`src/rtl/fb_pkg.sv`:
```
// Shared constants and types for the frame-buffer fetch path.
// Timing sets follow the video timing counter (active counts and last counts).
package fb_pkg;

    localparam int H_ACT_720   = 1280;
    localparam int V_ACT_720   = 720;
    localparam int H_LAST_720  = 1649;
    localparam int V_LAST_720  = 749;

    localparam int H_ACT_1080  = 1920;
    localparam int V_ACT_1080  = 1080;
    localparam int H_LAST_1080 = 2199;
    localparam int V_LAST_1080 = 1124;

    localparam int BURST_LEN_DEF  = 32;
    localparam int FIFO_DEPTH_DEF = 512;

    typedef enum logic [1:0] {
        IDLE,
        FETCH,
        WAIT_ACK,
        DONE
    } fetch_state_t;

    // Frame restart: first pixel of the first vertical-blanking line.
    function automatic logic is_restart(input logic [31:0] vcount,
                                        input logic [31:0] hcount,
                                        input int unsigned v_act);
        return (vcount == 32'(v_act)) && (hcount == '0);
    endfunction

endpackage

```
`src/rtl/fetch_credit.sv`:
```
// Free-space credit counter for the display line FIFO.
// Saturates at FIFO_DEPTH; a pop while already full raises a sticky overrun.
module fetch_credit
    import fb_pkg::*;
#(
    parameter int FIFO_DEPTH = FIFO_DEPTH_DEF,
    parameter int BURST_LEN  = BURST_LEN_DEF,
    localparam int CW        = $clog2(FIFO_DEPTH) + 1
) (
    input  logic          i_clk,
    input  logic          i_rst,
    input  logic          i_pop,
    input  logic          i_take,
    input  logic          i_load,
    output logic [CW-1:0] o_credits,
    output logic          o_overrun
);

    localparam logic [CW-1:0] DEPTH = CW'(FIFO_DEPTH);
    localparam logic [CW-1:0] BURST = CW'(BURST_LEN);

    logic [CW-1:0] r_credits;
    logic          r_overrun;
    logic [CW:0]   w_sum;

    // One extra bit so credits + pop can exceed DEPTH before saturation.
    always_comb begin
        w_sum = {1'b0, r_credits} + {{CW{1'b0}}, i_pop};
        if (i_take) begin
            w_sum = w_sum - {1'b0, BURST};
        end
    end

    always_ff @(posedge i_clk or posedge i_rst) begin
        if (i_rst) begin
            r_credits <= DEPTH;
            r_overrun <= 1'b0;
        end else if (i_load) begin
            r_credits <= DEPTH;
            r_overrun <= 1'b0;
        end else begin
            r_credits <= (w_sum > {1'b0, DEPTH}) ? DEPTH : w_sum[CW-1:0];
            if (i_pop && (r_credits == DEPTH)) begin
                r_overrun <= 1'b1;
            end
        end
    end

    assign o_credits = r_credits;
    assign o_overrun = r_overrun;

endmodule

```
`src/rtl/fb_fetch_sched.sv`:
```
// Frame-buffer read scheduler: issues burst reads that keep the line FIFO
// ahead of the display, walking the frame line by line from each restart.
module fb_fetch_sched
    import fb_pkg::*;
#(
    parameter int H_ACT       = H_ACT_720,
    parameter int V_ACT       = V_ACT_720,
    parameter int BURST_LEN   = BURST_LEN_DEF,
    parameter int FIFO_DEPTH  = FIFO_DEPTH_DEF,
    parameter int LINE_STRIDE = 2048,
    parameter int BASE_ADDR   = 0,
    parameter int ADDR_W      = 24
) (
    input  logic              clock,
    input  logic              reset,
    input  logic              enable,
    input  logic [31:0]       Vert_Count,
    input  logic [31:0]       Horz_Count,
    input  logic              pix_pop,
    input  logic              rd_ack,
    output logic              rd_req,
    output logic [ADDR_W-1:0] rd_addr,
    output logic              fifo_flush,
    output logic              frame_busy,
    output logic              overrun
);

    localparam int NBURST = H_ACT / BURST_LEN;
    localparam int BW     = $clog2(NBURST) + 1;
    localparam int LW     = $clog2(V_ACT) + 1;
    localparam int CW     = $clog2(FIFO_DEPTH) + 1;

    localparam logic [BW-1:0]     LAST_BURST = BW'(NBURST - 1);
    localparam logic [LW-1:0]     LAST_LINE  = LW'(V_ACT - 1);
    localparam logic [ADDR_W-1:0] A_BASE     = ADDR_W'(BASE_ADDR);
    localparam logic [ADDR_W-1:0] A_BURST    = ADDR_W'(BURST_LEN);
    localparam logic [ADDR_W-1:0] A_STRIDE   = ADDR_W'(LINE_STRIDE);
    localparam logic [CW-1:0]     C_BURST    = CW'(BURST_LEN);

    fetch_state_t      r_state;
    logic [ADDR_W-1:0] r_addr;
    logic [ADDR_W-1:0] r_line_base;
    logic [BW-1:0]     r_burst_cnt;
    logic [LW-1:0]     r_line_cnt;
    logic              r_req;
    logic [ADDR_W-1:0] r_rd_addr;
    logic              r_flush;
    logic              r_busy;

    logic              w_restart;
    logic              w_start;
    logic              w_take;
    logic [CW-1:0]     w_credits;
    logic              w_overrun;

    assign w_restart = is_restart(Vert_Count, Horz_Count, V_ACT);
    assign w_start   = w_restart && enable && ((r_state == IDLE) || (r_state == DONE));
    assign w_take    = (r_state == WAIT_ACK) && rd_ack;

    fetch_credit #(
        .FIFO_DEPTH (FIFO_DEPTH),
        .BURST_LEN  (BURST_LEN)
    ) u_credit (
        .i_clk     (clock),
        .i_rst     (reset),
        .i_pop     (pix_pop),
        .i_take    (w_take),
        .i_load    (w_start),
        .o_credits (w_credits),
        .o_overrun (w_overrun)
    );

    always_ff @(posedge clock or posedge reset) begin
        if (reset) begin
            r_state     <= IDLE;
            r_addr      <= A_BASE;
            r_line_base <= A_BASE;
            r_burst_cnt <= '0;
            r_line_cnt  <= '0;
            r_req       <= 1'b0;
            r_rd_addr   <= A_BASE;
            r_flush     <= 1'b0;
            r_busy      <= 1'b0;
        end else begin
            r_flush <= 1'b0;
            if (w_start) begin
                r_flush     <= 1'b1;
                r_addr      <= A_BASE;
                r_line_base <= A_BASE;
                r_burst_cnt <= '0;
                r_line_cnt  <= '0;
                r_state     <= FETCH;
                r_busy      <= 1'b1;
            end else begin
                case (r_state)
                    IDLE: ;
                    FETCH: begin
                        if (!enable) begin
                            r_state <= IDLE;
                            r_busy  <= 1'b0;
                        end else if (w_credits >= C_BURST) begin
                            r_req     <= 1'b1;
                            r_rd_addr <= r_addr;
                            r_state   <= WAIT_ACK;
                        end
                    end
                    WAIT_ACK: begin
                        if (rd_ack) begin
                            r_req <= 1'b0;
                            if (r_burst_cnt == LAST_BURST) begin
                                r_burst_cnt <= '0;
                                r_line_cnt  <= r_line_cnt + 1'b1;
                                r_line_base <= r_line_base + A_STRIDE;
                                r_addr      <= r_line_base + A_STRIDE;
                                if (r_line_cnt == LAST_LINE) begin
                                    r_state <= DONE;
                                    r_busy  <= 1'b0;
                                end else begin
                                    r_state <= FETCH;
                                end
                            end else begin
                                r_burst_cnt <= r_burst_cnt + 1'b1;
                                r_addr      <= r_addr + A_BURST;
                                r_state     <= FETCH;
                            end
                        end
                    end
                    // w_start already covered enable=1; a restart here means disabled.
                    DONE: begin
                        if (w_restart) begin
                            r_state <= IDLE;
                        end
                    end
                    default: begin
                        r_state <= IDLE;
                        r_busy  <= 1'b0;
                    end
                endcase
            end
        end
    end

    assign rd_req     = r_req;
    assign rd_addr    = r_rd_addr;
    assign fifo_flush = r_flush;
    assign frame_busy = r_busy;
    assign overrun    = w_overrun;

endmodule
```
`config.mk`:
```
export PLATFORM = asap7
export DESIGN_NAME = fb_fetch_sched
export DESIGN_NICKNAME = d
export VERILOG_FILES = /design/src/rtl/fb_pkg.sv /design/src/rtl/fetch_credit.sv /design/src/rtl/fb_fetch_sched.sv
export SDC_FILE = /design/constraint.sdc
export NUM_CORES = 1
export LEC_CHECK = 0
export BUFFER_PORTS_ARGS = -buffer_cell BUFx2_ASAP7_75t_R
export CORE_ASPECT_RATIO = 0.9
export CORE_MARGIN = 0.75
export CORE_UTILIZATION = 55
export CORNER = BC
export DETAILED_ROUTE_END_ITERATION = 8
export PLACE_DENSITY_LB_ADDON = 0.15
export SYNTH_ARGS = -nofsm -noshare
export SYNTH_HDL_FRONTEND = slang
export SYNTH_SLANG_ARGS = --single-unit
```
`constraint.sdc`:
```
# times in ps, capacitances in fF
create_clock -name clock -period 360 [get_ports clock]
set_input_delay 72 -clock clock [delete_from_list [all_inputs] [get_ports clock]]
set_output_delay 72 -clock clock [all_outputs]
set_load 2 [all_outputs]
```
==> run_results.csv, run 1 <==
group,metric,value,unit
clock_network,clk_pin_slew,20,ps
sta,rsz0062_at_grt,"no",
place,port_buffers,96,
sta,tns,0,ps
yosys,syn-cell-area,77.8,µm²
routing,wl_m3,765,µm
power_and_ir_drop,powerDensity,15700,mW/mm²
clock_network,root_buffer,"BUFx4",
routing,drt_iter0_drc,115,
global_routing,grt_max_degree,42,
sta,clock.fmax,3440,MHz
clock_network,cts_resized,0,
sta,clock_skew,3.92,ps
power_and_ir_drop,pwr-share-clk,0.167,
place,placed_area,89.1,µm²
yosys,synth_area_per_cell,0.135,µm²
routing,m4_length,153,µm
setup_path,required,394,ps
clock_network,clk_latency,50,ps
clock_network,cts_buffers,9,
finish,drive_above_1_share,0.291,
power_and_ir_drop,p_int,0.873,mW
power_and_ir_drop,p_sw_frac,0.391,
run,maxCapViolations,0,
finish,area_growth,17.0,%
sta,finalHoldViolations,0,
power_and_ir_drop,p_sw,0.560,mW
global_routing,grt_pass1_wl,2480,µm
routing,first_pass_iters,4,
sta,worstMarginPinSlew,150,ps
clock_network,htree_levels,3,
yosys,ys_seq_elements,87,
power_and_ir_drop,ir_drop,4670,µV
floorplanning,pin_count,97,
routing,wl_m2,550,µm
sta,min_period,291,ps
finish,post_layout_nonfiller_instances,827,
floorplanning,chipWidth,14.0,µm
yosys,synth_cell_type_count,37,
routing,vias,5944,
place,gp_congestion,0.555,
routing,vias_per_cell,7.19,
routing,drt-total-wl,1500,µm
finish,n_antenna_cell,0,
floorplanning,die_h,12.8,µm
floorplanning,die-area,180,µm²
clock_network,cts_setup_buffers,0,
finish,layout_common_cells,"96 x BUFx2, 87 x DFFASRHQNx1, 87 x TIEHIx1",
finish,n_fill_cell,752,
worst_hold_path,hold_path_class,"flop to flop",
clock_network,ctsHoldBuffers,0,
clock_network,cts_tree,"built",
yosys,ys.warnings.count,1,
place,dp_cells,812,
power_and_ir_drop,power_frac_comb,0.456,
finish,fin_area,91.1,µm²
setup_path,crit_path_start_kind,"flop",
yosys,ys_seq_area_frac,0.424,
clock_network,cts_sinks,87,
floorplanning,start_util,0.561,
outcome,status,"finished, final reports clean",
yosys,synthCells,576,
sta,finalMaxSlewViolations,0,
finish,fin_nets,810,
setup_path,path_max_fanout,6,
setup_path,crit_type,"flop to flop",
sta,finalSetupViolCount,0,
finish,final_common_cell,"BUFx2",
power_and_ir_drop,p_seq_frac,0.377,
routing,remaining_drc_errors,0,
place,dp.final_hpwl,1100,µm
setup_path,worstPathArrival,325,ps
global_routing,grt_usage,0.106,
clock_network,clockBufferDepth,2,
setup_path,end_kind,"flop",
floorplanning,core_area,139,µm²
setup_path,rrSetupSlack,69,ps
floorplanning,num_rows,41,
sta,post-route-period-util,0.807,
power_and_ir_drop,leakage,46.3,nW
routing,ant_nets,0,
sta,relSlewSlack,0.531,
global_routing,globalRouteOverflowTotal,0,
routing,avgRoutedWirePerCell,1.81,µm
global_routing,grt_pass1_vias,5584,
==> registers in the layout (all words and copies together), names as in the netlist <==
| register | count |
|---|---|
| fifo_flush | 1 |
| frame_busy | 1 |
| r_addr | 20 |
| r_burst_cnt | 7 |
| r_line_base | 13 |
| r_line_cnt | 11 |
| r_state | 2 |
| rd_addr | 20 |
| rd_req | 1 |
| u_credit.o_credits | 10 |
| u_credit.o_overrun | 1 |
==> layout make-up <==
class | count | area [µm²] | share of cell area
tap | 82 | 2.39 | 0.0263
tie | 87 | 3.81 | 0.0418
clock inverter | 3 | 0.496 | 0.00544
sequential | 87 | 33.0 | 0.362
timing repair buffer | 104 | 7.87 | 0.0865
inverter | 85 | 3.73 | 0.0410
multi-input combinational | 367 | 38.3 | 0.420
clock buffer | 12 | 1.50 | 0.0165
==> power groups by stage <==
stage	registers [mW]	logic, mW	clock network (mW)
CTS	0.540	0.655	0.242
detailed placement	0.550	0.652	0
global placement	0.548	0.644	0
global route	0.547	0.686	0.253
floorplan	0.513	0.583	0
finish	0.540	0.654	0.239
==> final timing paths <==
kind / startpoint / to / cells after the start
max: r_addr[5] / r_addr[23] / 7
min: r_line_base[22] / r_line_base[22] / 1
max reg2reg: r_addr[5] / r_addr[23] / 7
min reg2reg: r_line_base[22] / r_line_base[22] / 1
max in group asynchronous: reset / r_addr[8] / 3
min in group asynchronous: reset / r_addr[22] / 2
==> per-stage QoR <==
stage          setup slack, ps  utilization  hold WS (ps)  power (mW)
6_report                  69.4        0.657          41.8        1.43
2_1_floorplan             59.9            -          39.8        1.10
3_3_place_gp              34.3        0.642          41.0        1.19
3_5_place_dp              33.1        0.642          41.4        1.20
5_1_grt                   63.4        0.657          42.8        1.49
4_1_cts                   72.1        0.657          41.4        1.44
==> worst max-delay path, cell delays in order (launching register included) <==
cell and delay (ps):
DFFASRHQNx1 62, OR3x1 36, OR5x1 44, OR5x1 45, OR3x1 31, OR3x1 25
NAND2x1 9, AO221x1 21
==> metal layers <==
| metal | global-route usage | part of all wire | vias to the layer above |
|---|---|---|---|
| M2 | 0.238 | 0.37 | 3290 |
| M6 | 0 | 0 | 0 |
| M7 | 0 | 0 | - |
| M4 | 0.0438 | 0.10 | 37 |
| M5 | 0.0195 | 0.017 | 0 |
| M3 | 0.217 | 0.51 | 369 |
| M1 | - | - | 2248 |
==> cells by family after synthesis <==
logic type	after synthesis	synth area share
simple gates	208	0.251
other cells	1	0.000562
buf+inv	121	0.0841
xor+xnor	13	0.0268
compound gates	146	0.214
flops	87	0.424
==> cell usage after synthesis (all sizes together) <==
cell type   n  share of area
OR4        30          0.039
BUF        36          0.036
AOI22       1         0.0019
AND5        5         0.0075
AO32        8          0.012
AND4        8          0.010
DFFASRHQN  87           0.42
OA33        1         0.0019
NAND2      37          0.042
OR5        13          0.019
AND2       11          0.012
AO22        3         0.0051
NOR3        2         0.0041
NOR2       23          0.026
OAI22       3         0.0056
OA21       34          0.045
OAI21      21          0.031
AND3       20          0.022
AO31        4          0.012
OA31        1         0.0028
XNOR2       8          0.016
OR3        37          0.042
TIEHI       1        0.00056
AOI21      12          0.018
NAND3       1         0.0021
OR2        21          0.024
INV        85          0.048
OA211       7          0.010
XOR2        5          0.010
AO221       5         0.0094
AO33        3         0.0056
AO21       39          0.044
AOI211      4         0.0090
Power figures use the tool's default switching activity.
==> inputs of run 2 (changes only) <==
--- a/config.mk
+++ b/config.mk
@@ -5,6 +5,7 @@
 export SDC_FILE = /design/constraint.sdc
 export NUM_CORES = 1
 export LEC_CHECK = 0
+export ABC_AREA = 1
 export BUFFER_PORTS_ARGS = -buffer_cell BUFx2_ASAP7_75t_R
 export CORE_ASPECT_RATIO = 0.9
 export CORE_MARGIN = 0.75
==> constraint.sdc (replaced) <==
# times in ps, capacitances in fF
create_clock -name clock -period 278 [get_ports clock]
set_input_delay 55.6 -clock clock [delete_from_list [all_inputs] [get_ports clock]]
set_output_delay 55.6 -clock clock [all_outputs]
set_load 2 [all_outputs]
==> run 2 against run 1 <==
Sequential share of layout area is 4.6 points lower; combinational power is 47% lower; via count is 2.0% higher; sequential cell count stayed put; clock skew is 0.16 ps higher; first-iteration DRC count is 1.7% higher; routed wire length is 2.3% higher; count of clock-buffer cells in the layout stayed put; largest cell class unchanged.
==> run_results.csv, run 2 <==
group,metric,value,unit
yosys,synth_top_flop_cell,"DFFASRHQNx1",
floorplanning,core_area,159,µm²
sta,finalMaxSlewViolations,0,
global_routing,grt_usage,0.0977,
floorplanning,pin_count,97,
floorplanning,die_h,13.6,µm
clock_network,cts_buffers,9,
routing,drt-total-wl,1530,µm
sta,worstMarginPinSlew,96.3,ps
clock_network,root_buffer,"BUFx4",
sta,rsz0062_at_grt,"no",
yosys,synth_cell_type_count,31,
power_and_ir_drop,power_frac_comb,0.335,
sta,min_period,253,ps
yosys,syn-cell-area,89.5,µm²
global_routing,grt_pass1_vias,5989,
sta,relSlewSlack,0.699,
routing,ant_nets,0,
finish,final_common_cell,"NOR2x1",
yosys,async_flop_share,1.00,
yosys,ys_seq_area_frac,0.369,
yosys,synth_top_area_frac,0.369,
power_and_ir_drop,powerDensity,9920,mW/mm²
yosys,synthCells,698,
yosys,ys.warnings.count,1,
routing,vias,6065,
finish,fin_nets,957,
routing,drt_iter0_drc,117,
power_and_ir_drop,pwr-share-clk,0.263,
finish,area_growth,16.6,%
yosys,synth_area_per_cell,0.128,µm²
floorplanning,start_util,0.562,
routing,avgRoutedWirePerCell,1.56,µm
power_and_ir_drop,p_int,0.646,mW
setup_path,worstPathArrival,289,ps
setup_path,required,314,ps
power_and_ir_drop,p_sw,0.389,mW
global_routing,grt_pass1_wl,2620,µm
sta,post-route-period-util,0.911,
clock_network,ctsHoldBuffers,0,
sta,clock_skew,4.08,ps
place,port_buffers,96,
sta,clock.fmax,3950,MHz
floorplanning,chipWidth,14.9,µm
finish,post_layout_nonfiller_instances,980,
clock_network,clk_pin_slew,21,ps
place,dp_cells,965,
global_routing,globalRouteOverflowTotal,0,
yosys,yosysMostFrequentCell,"NOR2x1",
setup_path,ff2ff_path_depth,10,
sta,finalSetupViolCount,0,
clock_network,cts_setup_buffers,0,
yosys,ys_seq_elements,87,
run,maxCapViolations,0,
power_and_ir_drop,p_seq_frac,0.402,
clock_network,cts_sinks,87,
sta,tns,0,ps
power_and_ir_drop,leakage,60.3,nW
routing,remaining_drc_errors,0,
routing,first_pass_iters,3,
global_routing,grt_max_degree,42,
power_and_ir_drop,p_sw_frac,0.376,
floorplanning,num_rows,44,
finish,drive_above_1_share,0.234,
clock_network,cts_resized,0,
sta,finalHoldViolations,0,
power_and_ir_drop,ir_drop,3140,µV
finish,n_antenna_cell,0,
setup_path,path_max_fanout,9,
setup_path,crit_path_start_kind,"flop",
clock_network,clockBufferDepth,2,
clock_network,cts_tree,"built",
place,gp_congestion,0.549,
finish,layout_common_cells,"127 x NOR2x1, 118 x NAND2x1, 98 x BUFx2",
routing,vias_per_cell,6.19,
clock_network,clk_latency,49,ps
floorplanning,die-area,203,µm²
outcome,status,"finished, final reports clean",
yosys,netlist_top_cells_area,"DFFASRHQNx1 37%, NOR2x1 12%, NAND2x1 12%",
yosys,netlist_top_cells_count,"127 x NOR2x1, 118 x NAND2x1, 98 x INVx1",
worst_hold_path,hold_path_class,"primary input to async pin",
setup_path,crit_type,"flop to flop",
yosys,synth_top_cell_by_area,"DFFASRHQNx1",
setup_path,end_kind,"flop",
place,dp.final_hpwl,1260,µm
clock_network,htree_levels,3,
-- run 2: changes by cell type after synthesis, moves of 11 or more --
cell,previous run,this run
NOR2x1,23,127
NAND2x1,36,118
OR3x1,36,0
XOR2x2,5,30
OA21x2,34,11
OAI21x1,21,43
OR2x2,21,0
NAND3x1,1,21
OR4x1,30,15
BUFx2,30,16
INVx1,85,98
OR5x1,13,1
AND2x2,11,22
-- run 2: critical path: stages (launching register included) --
cell and delay [ps]:
DFFASRHQNx1 52, NOR2x1 22, NAND2x1 19, NOR2x2 18, NAND2x1 13, NOR2x1 14, XOR2x2 37, NAND3x1 13
NAND2x2 14, NOR2x2 22, NOR2x1 12
-- run 2: cell families (layout without fill, tap and decap cells) --
family | count (synthesis) | count (layout) | synth area share
buf+inv | 124 | 232 | 0.0710
simple gates | 343 | 343 | 0.366
flops | 87 | 87 | 0.369
other cells | 1 | 87 | 0.000489
compound gates | 110 | 110 | 0.134
xor+xnor | 33 | 33 | 0.0591
-- run 2: path summary, 6_finish.rpt --
check	start	end	slack, ps
worst max-delay path	u_credit.o_credits[4]	u_credit.o_credits[3]	25
worst min-delay path	reset	r_line_base[23]	21
worst max register to register	u_credit.o_credits[4]	u_credit.o_credits[3]	25
worst min register to register	r_line_base[13]	r_line_base[13]	38
max in group asynchronous	reset	r_addr[21]	198
min in group clock	r_line_base[13]	r_line_base[13]	38
-- run 2: final cells by class --
cell class                 instances  area [µm²]
clock inverter                     3       0.219
timing repair buffer             115        8.84
tie                               87        3.81
fill                             845        54.7
multi-input combinational        486        50.1
sequential                        87        33.0
clock buffer                      12        1.30
inverter                         102        4.56
tap                               88        2.57
-- run 2: power by group through the flow --
stage                     registers (mW)  logic (mW)  clock network [mW]
after floorplan                    0.423       0.284                   0
after global placement             0.427       0.340                   0
after detailed placement           0.425       0.348                   0
after CTS                          0.417       0.347               0.275
after global routing               0.418       0.363               0.288
final                              0.417       0.347               0.272
-- run 2: layer usage --
layer | track usage | vias to the layer above | wire length [µm]
M4 | 0.0370 | 15 | 153
M1 | - | 2479 | -
M7 | 0 | - | 0
M3 | 0.201 | 268 | 758
M5 | 0.0253 | 0 | 22
M6 | 0 | 0 | 0
M2 | 0.214 | 3303 | 597
-- run 2: per-stage QoR --
| step | utilization | area, µm² | hold WS, ps | power, mW | setup WS [ps] |
|---|---|---|---|---|---|
| 6_report | 0.656 | 104 | 21.1 | 1.04 | 24.7 |
| 5_1_grt | 0.656 | 104 | 20.0 | 1.07 | 11.9 |
| 4_1_cts | 0.656 | 104 | 21.4 | 1.04 | 21.3 |
| 3_5_place_dp | 0.646 | 103 | 38.2 | 0.773 | 13.9 |
| 3_3_place_gp | 0.646 | 103 | 37.8 | 0.766 | 20.7 |
| 2_1_floorplan | - | 93.3 | 37.0 | 0.707 | 37.6 |
